### config.mk
export PLATFORM = asap7
export DESIGN_NAME = jio_tty
export DESIGN_NICKNAME = d
export VERILOG_FILES = /design/src/rtl/jio_pkg.sv /design/src/rtl/jfifo.sv /design/src/rtl/jio_tty.sv
export SDC_FILE = /design/constraint.sdc
export NUM_CORES = 1
export LEC_CHECK = 0
export BUFFER_PORTS_ARGS = -buffer_cell BUFx2_ASAP7_75t_R
export CAP_MARGIN = 40
export CORE_MARGIN = 1
export CORE_UTILIZATION = 35
export CORNER = WC
export CTS_BUF_LIST = BUFx8_ASAP7_75t_R
export DETAILED_ROUTE_END_ITERATION = 6
export SYNTH_ARGS = -nofsm -noshare
export SYNTH_HDL_FRONTEND = slang
export SYNTH_SLANG_ARGS = --single-unit
### constraint.sdc
# times in ps, capacitances in fF
create_clock -name CLK -period 550 [get_ports CLK]
set_input_delay 27.5 -clock CLK [delete_from_list [all_inputs] [get_ports CLK]]
set_output_delay 27.5 -clock CLK [all_outputs]
set_load 5 [all_outputs]
### src/rtl/jio_pkg.sv
// Shared constants and types for the jio_tty I/O controller.
// Device addresses, drain FSM states and status bit positions.
package jio_pkg;

  localparam logic [7:0] TTY_ADDR_DEF  = 8'd0;
  localparam logic [7:0] KBD_ADDR_DEF  = 8'd1;
  localparam logic [7:0] STAT_ADDR_DEF = 8'd2;

  typedef enum logic {
    IDLE,
    HOLD
  } drain_e;

  localparam int ST_KBD    = 0;
  localparam int ST_NEMPTY = 1;
  localparam int ST_FULL   = 2;
  localparam int ST_OVF    = 3;

endpackage

### src/rtl/jfifo.sv
// Small synchronous FIFO with combinational head output.
// Push and pop in the same cycle both succeed, even when full.
module jfifo #(
  parameter int DEPTH = 4,
  parameter int W     = 8
) (
  input  logic                     clk_i,
  input  logic                     rst_n_i,
  input  logic                     push_i,
  input  logic                     pop_i,
  input  logic [W-1:0]             din_i,
  output logic [W-1:0]             dout_o,
  output logic                     full_o,
  output logic                     empty_o,
  output logic [$clog2(DEPTH):0]   count_o
);

  localparam int AW = $clog2(DEPTH);

  logic [W-1:0]  mem_q [DEPTH];
  logic [AW-1:0] wr_ptr_q, rd_ptr_q;
  logic [AW:0]   cnt_q;
  logic          do_push, do_pop;

  assign empty_o = (cnt_q == '0);
  assign full_o  = (cnt_q == (AW+1)'(DEPTH));
  assign count_o = cnt_q;
  assign dout_o  = mem_q[rd_ptr_q];

  assign do_pop  = pop_i & ~empty_o;
  assign do_push = push_i & (~full_o | do_pop);

  always_ff @(posedge clk_i) begin
    if (do_push) mem_q[wr_ptr_q] <= din_i;
  end

  always_ff @(posedge clk_i) begin
    if (!rst_n_i) begin
      wr_ptr_q <= '0;
      rd_ptr_q <= '0;
      cnt_q    <= '0;
    end else begin
      if (do_push) wr_ptr_q <= wr_ptr_q + AW'(1);
      if (do_pop)  rd_ptr_q <= rd_ptr_q + AW'(1);
      unique case ({do_push, do_pop})
        2'b10:   cnt_q <= cnt_q + (AW+1)'(1);
        2'b01:   cnt_q <= cnt_q - (AW+1)'(1);
        default: cnt_q <= cnt_q;
      endcase
    end
  end

endmodule

### src/rtl/jio_tty.sv
// Clocked TTY / keyboard / status controller on the CPU I/O lines.
// Buffers TTY bytes and shows each on the display for a hold window.
module jio_tty
  import jio_pkg::*;
#(
  parameter logic [7:0] TTY_ADDR    = TTY_ADDR_DEF,
  parameter logic [7:0] KBD_ADDR    = KBD_ADDR_DEF,
  parameter logic [7:0] STAT_ADDR   = STAT_ADDR_DEF,
  parameter int         FIFO_DEPTH  = 4,
  parameter int         HOLD_CYCLES = 50_000_000
) (
  input  logic       CLK,
  input  logic       reset_n,
  input  logic       io_s,
  input  logic       io_e,
  input  logic       io_da,
  input  logic       io_io,
  input  logic [7:0] bus_in,
  output logic [7:0] bus_out,
  input  logic [7:0] sw,
  input  logic       key,
  output logic [7:0] disp,
  output logic       disp_busy
);

  localparam int AW = $clog2(FIFO_DEPTH);
  localparam int CW = (HOLD_CYCLES > 1) ? $clog2(HOLD_CYCLES) : 1;

  logic addr_s, wr_s, rd_s;
  logic addr_q, wr_q, rd_q, key_q, arm_q;
  logic addr_re, wr_re, key_re, rd_fe;

  logic [7:0] dev_sel_q;
  logic [7:0] kbd_data_q;
  logic       kbd_valid_q;
  logic       ovf_q;

  logic          push, pop;
  logic          f_full, f_empty;
  logic [7:0]    f_head;
  logic [AW:0]   f_count;
  logic [7:0]    stat;

  drain_e        state_q;
  logic [CW-1:0] hold_q;
  logic [7:0]    disp_q;
  logic          busy_q;

  assign addr_s = io_s & io_io & io_da;
  assign wr_s   = io_s & io_io & ~io_da;
  assign rd_s   = io_e & ~io_io & ~io_da;

  // arm_q masks strobes that were already high when reset released
  assign addr_re = arm_q & addr_s & ~addr_q;
  assign wr_re   = arm_q & wr_s & ~wr_q;
  assign key_re  = arm_q & key & ~key_q;
  assign rd_fe   = arm_q & rd_q & ~rd_s;

  assign push = wr_re & (dev_sel_q == TTY_ADDR);
  assign pop  = (state_q == IDLE) & ~f_empty;

  jfifo #(
    .DEPTH (FIFO_DEPTH),
    .W     (8)
  ) u_fifo (
    .clk_i   (CLK),
    .rst_n_i (reset_n),
    .push_i  (push),
    .pop_i   (pop),
    .din_i   (bus_in),
    .dout_o  (f_head),
    .full_o  (f_full),
    .empty_o (f_empty),
    .count_o (f_count)
  );

  always_comb begin
    stat            = '0;
    stat[ST_KBD]    = kbd_valid_q;
    stat[ST_NEMPTY] = (f_count != '0);
    stat[ST_FULL]   = (f_count == (AW+1)'(FIFO_DEPTH));
    stat[ST_OVF]    = ovf_q;
  end

  always_comb begin
    bus_out = '0;
    if (rd_s) begin
      unique case (1'b1)
        (dev_sel_q == KBD_ADDR):
          bus_out = kbd_valid_q ? kbd_data_q : 8'h00;
        (dev_sel_q == STAT_ADDR):
          bus_out = stat;
        default:
          bus_out = '0;
      endcase
    end
  end

  always_ff @(posedge CLK) begin
    if (!reset_n) begin
      addr_q      <= 1'b0;
      wr_q        <= 1'b0;
      rd_q        <= 1'b0;
      key_q       <= 1'b0;
      arm_q       <= 1'b0;
      dev_sel_q   <= '0;
      kbd_data_q  <= '0;
      kbd_valid_q <= 1'b0;
      ovf_q       <= 1'b0;
    end else begin
      addr_q <= addr_s;
      wr_q   <= wr_s;
      rd_q   <= rd_s;
      key_q  <= key;
      arm_q  <= 1'b1;
      if (addr_re) dev_sel_q <= bus_in;
      if (key_re) begin
        kbd_data_q  <= sw;
        kbd_valid_q <= 1'b1;
      end else if (rd_fe && dev_sel_q == KBD_ADDR) begin
        kbd_valid_q <= 1'b0;
      end
      if (push && f_full && !pop) begin
        ovf_q <= 1'b1;
      end else if (rd_fe && dev_sel_q == STAT_ADDR) begin
        ovf_q <= 1'b0;
      end
    end
  end

  always_ff @(posedge CLK) begin
    if (!reset_n) begin
      state_q <= IDLE;
      hold_q  <= '0;
      disp_q  <= '0;
      busy_q  <= 1'b0;
    end else begin
      unique case (state_q)
        IDLE: begin
          if (!f_empty) begin
            disp_q  <= f_head;
            hold_q  <= CW'(HOLD_CYCLES - 1);
            busy_q  <= 1'b1;
            state_q <= HOLD;
          end
        end
        HOLD: begin
          if (hold_q == '0) begin
            busy_q  <= 1'b0;
            state_q <= IDLE;
          end else begin
            hold_q <= hold_q - CW'(1);
          end
        end
        default: state_q <= IDLE;
      endcase
    end
  end

  assign disp      = disp_q;
  assign disp_busy = busy_q;

endmodule

== Word level (Yosys, flattened, before mapping) ==
Memory sizes are Yosys's and may differ from the RTL's. A register that Yosys moved wholly into a read port is not among the register bits.
Cells that the tools add are included.
Cells by class
  equality and inequality tests: 8
  add/sub/neg operators: 5
  reduce and logical (&&, ||, !) cells: 16
  multiplexer cells: 20
  bitwise operators: 27
Operator list (number)
  $mux W26: 2
  $pmux W26 S2: 1
  $logic_not A26 Y1: 1
  $sub A26 B1 Y26 const B: 1
  $and A1 B1 Y1: 17
  $mux W8: 2
  $pmux W8 S2: 1
  $mux W1: 11
  $not A1 Y1: 9
  $eq A8 B1 Y1 const B: 1
  $eq A8 B2 Y1 const B: 1
  $logic_not A8 Y1: 1
  $pmux W3 S2: 1
  $reduce_and A2 Y1: 3
  $reduce_bool A2 Y1: 3
  $add A2 B1 Y2 const B: 2
  $logic_and A1 B1 Y1: 4
  $ne A2 B2 Y1 const B: 2
  $pmux W1 S2: 2
  $add A3 B1 Y3 const B: 1
  $eq A3 B3 Y1 const B: 1
  $logic_not A3 Y1: 1
  $reduce_bool A3 Y1: 1
  $sub A3 B1 Y3 const B: 1
  other kinds (5): 6
Word-level totals
  word-level logic and storage cells: 92
  output and inout port bits: 17
  bits in registers: 58
  RAM bits: 32
  memories kept: 1
  input port bits: 23
Memories
  u_fifo.mem_q: words 4, bits a word 8, rd ports 1, clocked after memory_dff 1, write ports 1, RTL line jfifo.sv:20  | logic [W-1:0] mem_q [DEPTH];

== Depth between registers and ports, before layout ==
Gate-level depths: netlist of run 1.
  depth in word-level cells: 8
  depth in mapped cells: 8
  gate-level depth less buffers: 5

== Cells and area by module ==
Synthesis of run 1 repeated with hierarchy kept, for this count alone.
Unflattened totals
  cell total of the unflattened synthesis: 604
  area, all modules: 76.312 um2
Modules (own cells, without submodules)
  jio_tty: cells an instance 369, sequential area each 17.204 um2, times used 1, area an instance 47.443 um2
  jfifo: cells an instance 235, sequential area each 11.956 um2, times used 1, area an instance 28.868 um2

== Least setup slack after synthesis of run 1 ==
OpenSTA, ideal clock, no wires.
  kind: flip-flop to flip-flop
  start point: register hold_q[14]
  end point: register hold_q[16]
  buffers on the path: 1
  cell stages (with the launch flop): 7
  setup slack: 71.5 ps
  period minus slack after synthesis: 478.5 ps
  arrival: 450.1 ps
  required time: 521.7 ps
  library setup time: 28.3 ps
  cells stage by stage: DFFHQNx1 > AND5x2 > AND5x2 > AO31x2 > BUFx4f > OA21x2 > OA21x2
On the way
  longest elaborated chain between the ends: 3
  elaborated cells between the ends (all ways): 6
  those cells by class: add/sub: 1; eq/ne: 1; mux: 2; reduce/logical: 2
RTL lines
  from (decl): RTL line jio_tty.sv:45  | logic [CW-1:0] hold_q;
  from (signal assigned): RTL line jio_tty.sv:142  | hold_q <= CW'(HOLD_CYCLES - 1);
  from (signal assigned): RTL line jio_tty.sv:152  | hold_q <= hold_q - CW'(1);
  $sub A26 B1 Y26 / $logic_not A26 Y1 (equally long branches): RTL line jio_tty.sv:152, jio_tty.sv:148
  $mux W26 / $ne A2 B2 Y1 (equally long branches)
  $pmux W26 S2 / $reduce_and A2 Y1 (equally long branches)
Several ways; a longest one is shown, not always the timed one. The select of a mux whose other input is x is not followed.
A chain may end at the register's enable or synchronous reset.

== Worst setup path in the final report of run 1 ==
  start point: register dev_sel_q[2]
  end point: output bus_out[2]
On the way
  longest elaborated chain between the ends: 3
  elaborated cells between the ends (all ways): 4
  those cells by class: eq/ne: 2; mux: 2
RTL lines
  from (decl): RTL line jio_tty.sv:33  | logic [7:0] dev_sel_q;
  from (signal assigned): RTL line jio_tty.sv:116  | if (addr_re) dev_sel_q <= bus_in;
  $eq A8 B2 Y1 / $eq A8 B1 Y1 (equally long branches): RTL line jio_tty.sv:91, jio_tty.sv:89
  $pmux W8 S2 (*): RTL line jio_tty.sv:88  | unique case (1'b1)
  $mux W8 (*): RTL line jio_tty.sv:87  | if (rd_s) begin
  to (decl): RTL line jio_tty.sv:19  | output logic [7:0] bus_out,
Mark *: on every way between the ends. The rest lies on a longest branch, timed or not.

==> results.py, run 1 <==
metrics = {
    "timing": {
        "finalCritPeriodShare_pct": 90.8,
        "hold-worst-slack_ps": 6.64,
        "hold_viol": 0,
        "worst_pin_slew_ps": 246,
        "min_period_ps": 499,
        "fin_skew_ps": 5.70,
        "timing.fmax_ghz": 2.00,
        "max_slew_margin_pct": 23.1,
        "setup_viol": 0,
        "finalSetupTns_ps": 0,
        "rsz0062_at_grt": "no",
        "drv_slew": 0,
    },
    "logic_synthesis": {
        "synth_cell_types": 37,
        "synthArstFlopShare_pct": 0,
        "synth_seq_cells": 98,
        "yosysSeqAreaShare_pct": 38.9,
        "synth-compound-area-share_pct": 21.4,
        "yosys.area_share.simple_pct": 27.6,
        "synth_top_area_share_pct": 38.9,
        "synthAdderAreaFrac_pct": 0,
        "yosys-top-cells-area": "DFFHQNx1 (39%), NAND2x1 (10%), OA21x2 (6.8%), OA211x2 (6.5%), BUFx2 (5.3%)",
        "yosys_warnings": 1,
        "synth_comb_area_leader": "simple AND/OR/NAND/NOR gates",
        "synthCells": 579,
        "synth_xor_area_share_pct": 1.09,
        "avgSynthCellArea_um2": 0.127,
        "synth_area_um2": 73.4,
        "synth_fp_nets": 602,
        "synthFlopType": "DFFHQNx1",
        "synth_common_cells": "DFFHQNx1 (98), NAND2x1 (86), INVx1 (62)",
        "synth.most_common_cell": "DFFHQNx1",
        "synth_area_leader_cell": "DFFHQNx1",
    },
    "worst_setup_path": {
        "path_class": "flop to primary output",
        "cp.arrival_ps": 472,
        "rr_startpoint": "hold_q[15]",
        "cp_max_fo": 13,
        "required_ps": 523,
        "critPathLaunch": "dev_sel_q[2]",
        "startpoint_type": "flop",
        "end_kind": "primary output",
    },
    "finish": {
        "n_antenna_cell": 0,
        "fin_area_um2": 79.5,
        "fin_nets": 627,
        "syn_to_final_growth_pct": 8.28,
        "drive_gt1_share_pct": 34.8,
        "fill_cells": 933,
    },
    "detailed_routing": {
        "avgViaCountPerCell": 7.00,
        "route.m4.wl_um": 80,
        "wl_m3_um": 682,
        "wl_per_cell_um": 1.87,
        "drtPass1Iterations": 4,
        "drt_iter0_markers": 159,
        "drc": 0,
        "antenna_left": 0,
        "wl_m2_um": 537,
        "vias": 5004,
        "finalWirelength_mm": 1.34,
    },
    "clock_network": {
        "cts_sinks": 98,
        "root_buffer": "BUFx8",
        "tritoncts": "built",
        "cts_made_buffers": 9,
        "clock_path_buffers": 2,
        "cts_setup_buffers": 0,
        "htreeDepth": 3,
        "clock_latency_ps": 80,
        "path_clk_slew_ps": 29,
    },
    "placement": {
        "port_buffers": 39,
        "dpl_cell_area_um2": 75.4,
        "hpwlAfterDp_um": 909,
        "gp_congestion": 0.549,
    },
    "floorplanning": {
        "dieArea_um2": 272,
        "core_um2": 206,
        "pin_count": 40,
        "initial_utilization_pct": 35.6,
        "num_rows": 53,
        "fp.dieW_um": 16.5,
        "die_y_um": 16.5,
    },
    "pwr": {
        "ir_drop_v": 0.00235,
        "power.density_nw_per_um2": 8460,
        "leakage_uw": 0.936,
    },
    "min_path": {
        "hold_path_class": "primary input to flop",
        "hp-start": "io_da",
    },
    "grt": {
        "grt_pass1_wl_mm": 2.18,
        "gr-total-overflow": 0,
        "grt_start_max_net_pins": 68,
        "grt_use_total_pct": 6.19,
        "grt_pass1_vias": 4839,
    },
    "job": {
        "max-cap-violations": 0,
    },
    "outcome": {
        "status": "completed",
    },
}
cells by family after synthesis:
group                  Yosys count
AND/OR/NAND/NOR                212
AO/OA/AOI/OAI                  137
buffers and inverters          127
flip-flops                      98
XOR/XNOR                         5
flip-flops by register name, indices dropped and copies added (netlist names):
| name | flops |
|---|---|
| key_q | 1 |
| u_fifo.mem_q | 32 |
| ovf_q | 1 |
| rd_q | 1 |
| arm_q | 1 |
| wr_q | 1 |
| u_fifo.rd_ptr_q | 2 |
| kbd_valid_q | 1 |
| state_q | 1 |
| disp | 8 |
| kbd_data_q | 8 |
| dev_sel_q | 8 |
| u_fifo.wr_ptr_q | 2 |
| disp_busy | 1 |
| u_fifo.count_o | 3 |
| hold_q | 26 |
| addr_q | 1 |
worst max-delay path, stage by stage, from the launching register on:
cell,delay (ps)
DFFHQNx1,87
AND4x1,63
NAND2x1,22
BUFx2,53
OR2x2,48
OA33x2,59
NOR2x1,16
BUFx2,43
what timing repair did:
item                      CTS  global route
hold endpoints to repair   43             0
hold buffers               21             0
gates resized for setup     0             0
cells in the final DEF, fill, tap and decap left out, types with 13 or more instances in the layout:
cell and n:
BUFx2 77, OR3x1 21, AND3x1 28, OA211x2 41
NAND2x1 86, INVx1 62, AOI21x1 16, AND4x1 21
NOR2x1 13, DFFHQNx1 98, OA21x2 49
path summary, 6_finish.rpt:
kind                endpoint  slack (ps)  depth (start not counted)
setup / recovery  bus_out[2]          51                          7
hold / removal        addr_q           7                          3
setup reg to reg  hold_q[16]          52                          6
hold reg to reg    disp_busy          87                          1
final cells by class:
type	instances	area, um2	area share (%)
clock buffer	10	1.75	2.20
clock inverter	6	0.802	1.01
inverter	62	2.71	3.41
multi-input combinational	354	36.7	46.2
sequential	98	28.6	35.9
tap	106	3.09	3.89
timing repair buffer	79	5.85	7.35
through the flow:
step           util [%]  total power (uW)  worst slack, ps  std cells
3_3_place_gp       36.6               557             63.2        678
4_1_cts            38.5               676             47.9        715
5_1_grt            38.5               698             33.2        715
6_report           38.5               673             50.7        715
3_5_place_dp       36.6               561             54.2        678
2_1_floorplan         -               547             71.5        579
report_power, final:
part | internal, uW | total (uW) | leakage [uW] | switching (uW)
Sequential | 226 | 258 | 0.285 | 32.4
Combinational | 135 | 299 | 0.608 | 164
Clock | 53.8 | 116 | 0.0430 | 61.9
Total | 414 | 673 | 0.936 | 258
routing by layer:
layer  part of all wire (%)  vias up  track usage [%]
M1                        -     2024                -
M2                       40     2746             13.5
M3                       51      192             12.9
M4                      6.0       42             2.25
M5                      2.8        0             1.39
M6                        0        0                0
M7                        0        -                0
Note: power is estimated with default switching activity, not from simulation.
==> inputs of run 2 (changes only) <==
- CORE_UTILIZATION: 35 -> 25
- TNS_END_PERCENT: default -> 10
==> results.py, run 2 (same netlist as run 1, synthesis figures left out) <==
metrics = {
    "outcome": {
        "status": "completed",
    },
    "timing": {
        "max_slew_margin_pct": 22.5,
        "setup_viol": 0,
        "drv_slew": 0,
        "hold_viol": 0,
        "fin_skew_ps": 5.61,
        "rsz0062_at_grt": "no",
        "finalSetupTns_ps": 0,
        "timing.fmax_ghz": 1.97,
        "min_period_ps": 509,
        "worst_pin_slew_ps": 248,
        "finalCritPeriodShare_pct": 92.5,
    },
    "clock_network": {
        "tritoncts": "built",
        "clock_path_buffers": 2,
        "path_clk_slew_ps": 30,
        "clock_latency_ps": 80,
        "cts_made_buffers": 9,
        "root_buffer": "BUFx8",
        "cts_sinks": 98,
        "htreeDepth": 3,
    },
    "min_path": {
        "hold_path_class": "primary input to flop",
    },
    "worst_setup_path": {
        "cp_max_fo": 9,
        "slowest_stage": "DFFHQNx1",
        "required_ps": 523,
        "path_class": "flop to primary output",
        "cp_slowest_stage_delay_ps": 86,
        "startpoint_type": "flop",
        "path_cells": "AND4x1 > NAND2x1 > BUFx2 > OR2x2 > OA33x2 > NOR2x1 > BUFx2",
        "end_kind": "primary output",
        "crit_top_cell": "BUFx2",
        "cp.arrival_ps": 481,
        "rrSetupSlack_ps": 48,
    },
    "pwr": {
        "seqPwrFrac_pct": 38.2,
        "power.clock.fraction_pct": 17.1,
        "power.density_nw_per_um2": 8340,
        "ir_drop_v": 0.00267,
        "leakage_uw": 0.938,
        "comb_power_share_pct": 44.6,
        "internal-power_uw": 410,
        "p_sw_uw": 260,
        "total_power_uw": 671,
        "switching_share_pct": 38.8,
    },
    "floorplanning": {
        "initial_utilization_pct": 25.3,
        "die_y_um": 19.1,
        "core_um2": 290,
        "dieArea_um2": 366,
        "pin_count": 40,
        "num_rows": 63,
        "fp.dieW_um": 19.1,
    },
    "finish": {
        "reg.largest.list": "u_fifo.mem_q x32, hold_q x26",
        "fin_nets": 627,
        "syn_to_final_growth_pct": 9.63,
        "fill_cells": 1275,
        "n_antenna_cell": 0,
        "drive_gt1_share_pct": 34.8,
        "largest_reg_flops": 32,
        "largest_register": "u_fifo.mem_q",
        "final_common_cell": "DFFHQNx1",
        "mostFrequentLayoutCells": "DFFHQNx1 (98), NAND2x1 (86), BUFx2 (76), INVx1 (62), OA21x2 (49)",
    },
    "detailed_routing": {
        "avgViaCountPerCell": 6.68,
        "drtPass1Iterations": 4,
        "vias": 4911,
        "finalWirelength_mm": 1.35,
        "drc": 0,
        "wl_per_cell_um": 1.84,
        "drt_iter0_markers": 123,
        "antenna_left": 0,
        "route.m4.wl_um": 83,
        "wl_m3_um": 654,
        "wl_m2_um": 584,
    },
    "grt": {
        "grt_use_total_pct": 4.54,
        "grt_pass1_wl_mm": 2.16,
        "grt_start_max_net_pins": 37,
        "grt_pass1_vias": 4535,
        "gr-total-overflow": 0,
    },
    "placement": {
        "gp_congestion": 0.518,
        "port_buffers": 39,
        "hpwlAfterDp_um": 924,
    },
    "job": {
        "max-cap-violations": 0,
    },
}
run 2: path summary, 6_finish.rpt:
check	start	to	cells after the start
worst max-delay path	dev_sel_q[3]	bus_out[2]	7
worst min-delay path	io_da	addr_q	3
worst max register to register	hold_q[12]	hold_q[20]	6
worst min register to register	disp_busy	disp_busy	1
run 2: final cells by class:
class	instances	area (um2)	area share, %
well taps	126	3.67	4.56
multi-input cells	354	36.7	45.6
clock inverters	7	1.31	1.63
inverters	62	2.71	3.37
flip-flops and latches	98	28.6	35.5
repair buffers	79	5.92	7.35
clock buffers	9	1.57	1.96
run 2: stage by stage:
stage	setup slack, ps	instances	util, %	hold slack [ps]	area [um2]
after global placement	57.8	697	26.2	62.8	76.0
final	41.2	735	27.7	5.04	80.5
after detailed placement	51.8	697	26.2	63.5	76.0
after global routing	23.2	735	27.7	2.20	80.5
after CTS	38.5	735	27.7	2.77	80.5
after floorplan	71.5	579	-	11.5	73.4
run 2: critical path, delay by kind of cell (launching register included):
kind	cells	cell delay, ps
simple gates	4	157
flops	1	86
buf+inv	2	98
compound gates	1	59
run 2: layer usage:
layer,global-route usage (%),part of all wire (%),vias to the layer above
M1,-,-,2024
M2,10.7,43,2668
M3,8.98,48,183
M4,1.54,6.1,36
M5,0.852,2.1,0
M6,0,0,0
M7,0,0,-
run 2: what timing repair did:
| item | CTS | global route |
|---|---|---|
| endpoints found under the hold margin | 43 | 0 |
| setup buffers | 0 | 0 |
| resized for setup | 0 | 0 |
| hold buffers | 22 | 0 |
run 2: power groups by stage:
| stage | logic [uW] | clock network [uW] | registers, uW |
|---|---|---|---|
| 4_1_cts | 301 | 117 | 257 |
| 2_1_floorplan | 292 | 0 | 255 |
| 5_1_grt | 317 | 122 | 260 |
| 6_report | 299 | 115 | 257 |
| 3_5_place_dp | 298 | 0 | 263 |
| 3_3_place_gp | 297 | 0 | 263 |
==> inputs of run 3 (changes only) <==
- CAP_MARGIN: 40 -> default
- CORE_ASPECT_RATIO: default -> 0.9
==> results.py, run 3 (same netlist as run 1, synthesis figures left out) <==
metrics = {
    "outcome": {
        "status": "completed",
    },
    "worst_setup_path": {
        "cp_slowest_stage_delay_ps": 89,
        "path_cells": "AND4x1 > NAND2x2 > BUFx2 > OR2x2 > OA33x2 > NOR2x1 > BUFx2",
        "rr_startpoint": "hold_q[11]",
        "crit_buf_inv": 2,
        "cp.arrival_ps": 488,
        "required_ps": 523,
        "cp-endpoint": "bus_out[2]",
        "r2r_end": "hold_q[24]",
        "crit_family": "simple AND/OR/NAND/NOR gates",
        "end_kind": "primary output",
        "r2r_cells": 6,
        "path_class": "flop to primary output",
        "critPathLaunch": "dev_sel_q[3]",
        "rrSetupSlack_ps": 55,
        "cp.depth": 7,
        "cp_max_fo": 9,
        "slowest_stage": "DFFHQNx1",
        "crit_top_cell": "BUFx2",
        "startpoint_type": "flop",
    },
    "clock_network": {
        "clock_latency_ps": 83,
        "cts_setup_buffers": 0,
        "tritoncts": "built",
        "cts_made_buffers": 9,
        "clock_path_buffers": 2,
        "cts_sinks": 98,
        "root_buffer": "BUFx8",
        "path_clk_slew_ps": 34,
        "htreeDepth": 3,
    },
    "grt": {
        "m4_usage_pct": 1.41,
        "grt_use_total_pct": 4.53,
        "busiest_layer": "M2",
        "grt_start_max_net_pins": 68,
        "grt_pass1_wl_mm": 2.19,
        "grt_pass1_vias": 4420,
        "gr-total-overflow": 0,
        "use_m2_pct": 11.4,
        "use_m3_pct": 8.48,
    },
    "timing": {
        "hold_viol": 0,
        "drv_slew": 0,
        "setup_ws_ps": 34.9,
        "setup_viol": 0,
        "min_period_ps": 515,
        "fin_skew_ps": 7.67,
        "worst_pin_slew_ps": 247,
        "rsz0062_at_grt": "no",
        "timing.fmax_ghz": 1.94,
        "max_slew_margin_pct": 22.9,
        "finalSetupTns_ps": 0,
        "finalCritPeriodShare_pct": 93.7,
    },
    "detailed_routing": {
        "antenna_left": 0,
        "wl_m2_um": 637,
        "drtPass1Iterations": 3,
        "drc": 0,
        "avgViaCountPerCell": 6.79,
        "drt_iter0_markers": 147,
        "vias": 4918,
        "finalWirelength_mm": 1.37,
        "wl_per_cell_um": 1.89,
        "wl_m3_um": 635,
        "route.m4.wl_um": 73,
    },
    "finish": {
        "largest_reg_flops": 32,
        "fin_area_um2": 80.6,
        "mostFrequentLayoutCells": "DFFHQNx1 (98), NAND2x1 (85), BUFx2 (74), INVx1 (62), OA21x2 (49)",
        "fill_cells": 1228,
        "drive_gt1_share_pct": 34.7,
        "reg.largest.list": "u_fifo.mem_q x32, hold_q x26",
        "final_common_cell": "DFFHQNx1",
        "largest_register": "u_fifo.mem_q",
        "utilization_pct": 28.0,
        "syn_to_final_growth_pct": 9.73,
        "n_antenna_cell": 0,
        "fin_nets": 624,
    },
    "floorplanning": {
        "num_rows": 59,
        "core_um2": 287,
        "pin_count": 40,
        "fp.dieW_um": 20.1,
        "initial_utilization_pct": 25.6,
        "die_y_um": 18.3,
        "dieArea_um2": 366,
    },
    "pwr": {
        "power.clock.fraction_pct": 18.0,
        "leakage_uw": 0.937,
        "total_power_uw": 678,
        "comb_power_share_pct": 43.8,
        "seqPwrFrac_pct": 38.2,
        "switching_share_pct": 39.1,
        "internal-power_uw": 412,
        "ir_drop_v": 0.00338,
        "power.density_nw_per_um2": 8410,
        "p_sw_uw": 265,
    },
    "placement": {
        "pre_cts_ws_ps": 57.7,
        "gp_congestion": 0.555,
        "port_buffers": 39,
        "hpwlAfterDp_um": 942,
        "dpl_cell_area_um2": 75.5,
    },
    "job": {
        "max-cap-violations": 0,
    },
    "min_path": {
        "hold_path_class": "primary input to flop",
        "hp-start": "io_e",
    },
}
-- run 3: cell count changes in the layout (fill, tap and decap cells not counted), sizes merged --
cell	change
BUF	-3
CKINVDC	+2
INV	-2
-- run 3: routing by layer --
| metal | up-vias | part of all wire (%) |
|---|---|---|
| M1 | 2018 | - |
| M2 | 2694 | 47 |
| M3 | 172 | 46 |
| M4 | 34 | 5.3 |
| M5 | 0 | 1.6 |
| M6 | 0 | 0 |
| M7 | - | 0 |
-- run 3: worst min path at each step --
stage                   to  slack [ps]  depth (start not counted)
floorplan            arm_q          11                          0
detailed placement  addr_q          64                          2
finish                rd_q           8                          3
CTS                   wr_q           2                          3
global placement    addr_q          63                          2
global route          rd_q           3                          3
-- run 3: final cells by class --
cell class	count	area (um2)	share of cell area [%]
well taps	118	3.44	4.27
flip-flops and latches	98	28.6	35.5
clock buffers	9	1.57	1.95
inverters	62	2.71	3.37
clock inverters	7	1.82	2.26
repair buffers	76	5.66	7.02
multi-input cells	354	36.8	45.7
-- run 3: tightest hold or removal path, delay by kind of cell --
| family | cells | cell delay [ps] |
|---|---|---|
| and+or+nand+nor | 2 | 59 |
| buffers and inverters | 1 | 25 |
-- run 3: what timing repair did --
item	CTS	global route
setup endpoints to repair	0	1
hold endpoints to repair	43	1
resized for setup	0	1
hold buffers	22	1
-- run 3: per-stage QoR --
stage / cells / hold WS, ps
final: 724 / 7.81
after global placement: 685 / 62.9
after detailed placement: 685 / 63.7
after floorplan: 579 / 11.5
after global routing: 724 / 3.27
after CTS: 723 / 1.70
-- run 3: power groups by stage --
stage / registers (uW) / logic (uW) / clock network (uW)
6_report: 259 / 297 / 122
4_1_cts: 260 / 298 / 125
3_3_place_gp: 266 / 295 / 0
3_5_place_dp: 266 / 295 / 0
2_1_floorplan: 255 / 292 / 0
5_1_grt: 262 / 313 / 129
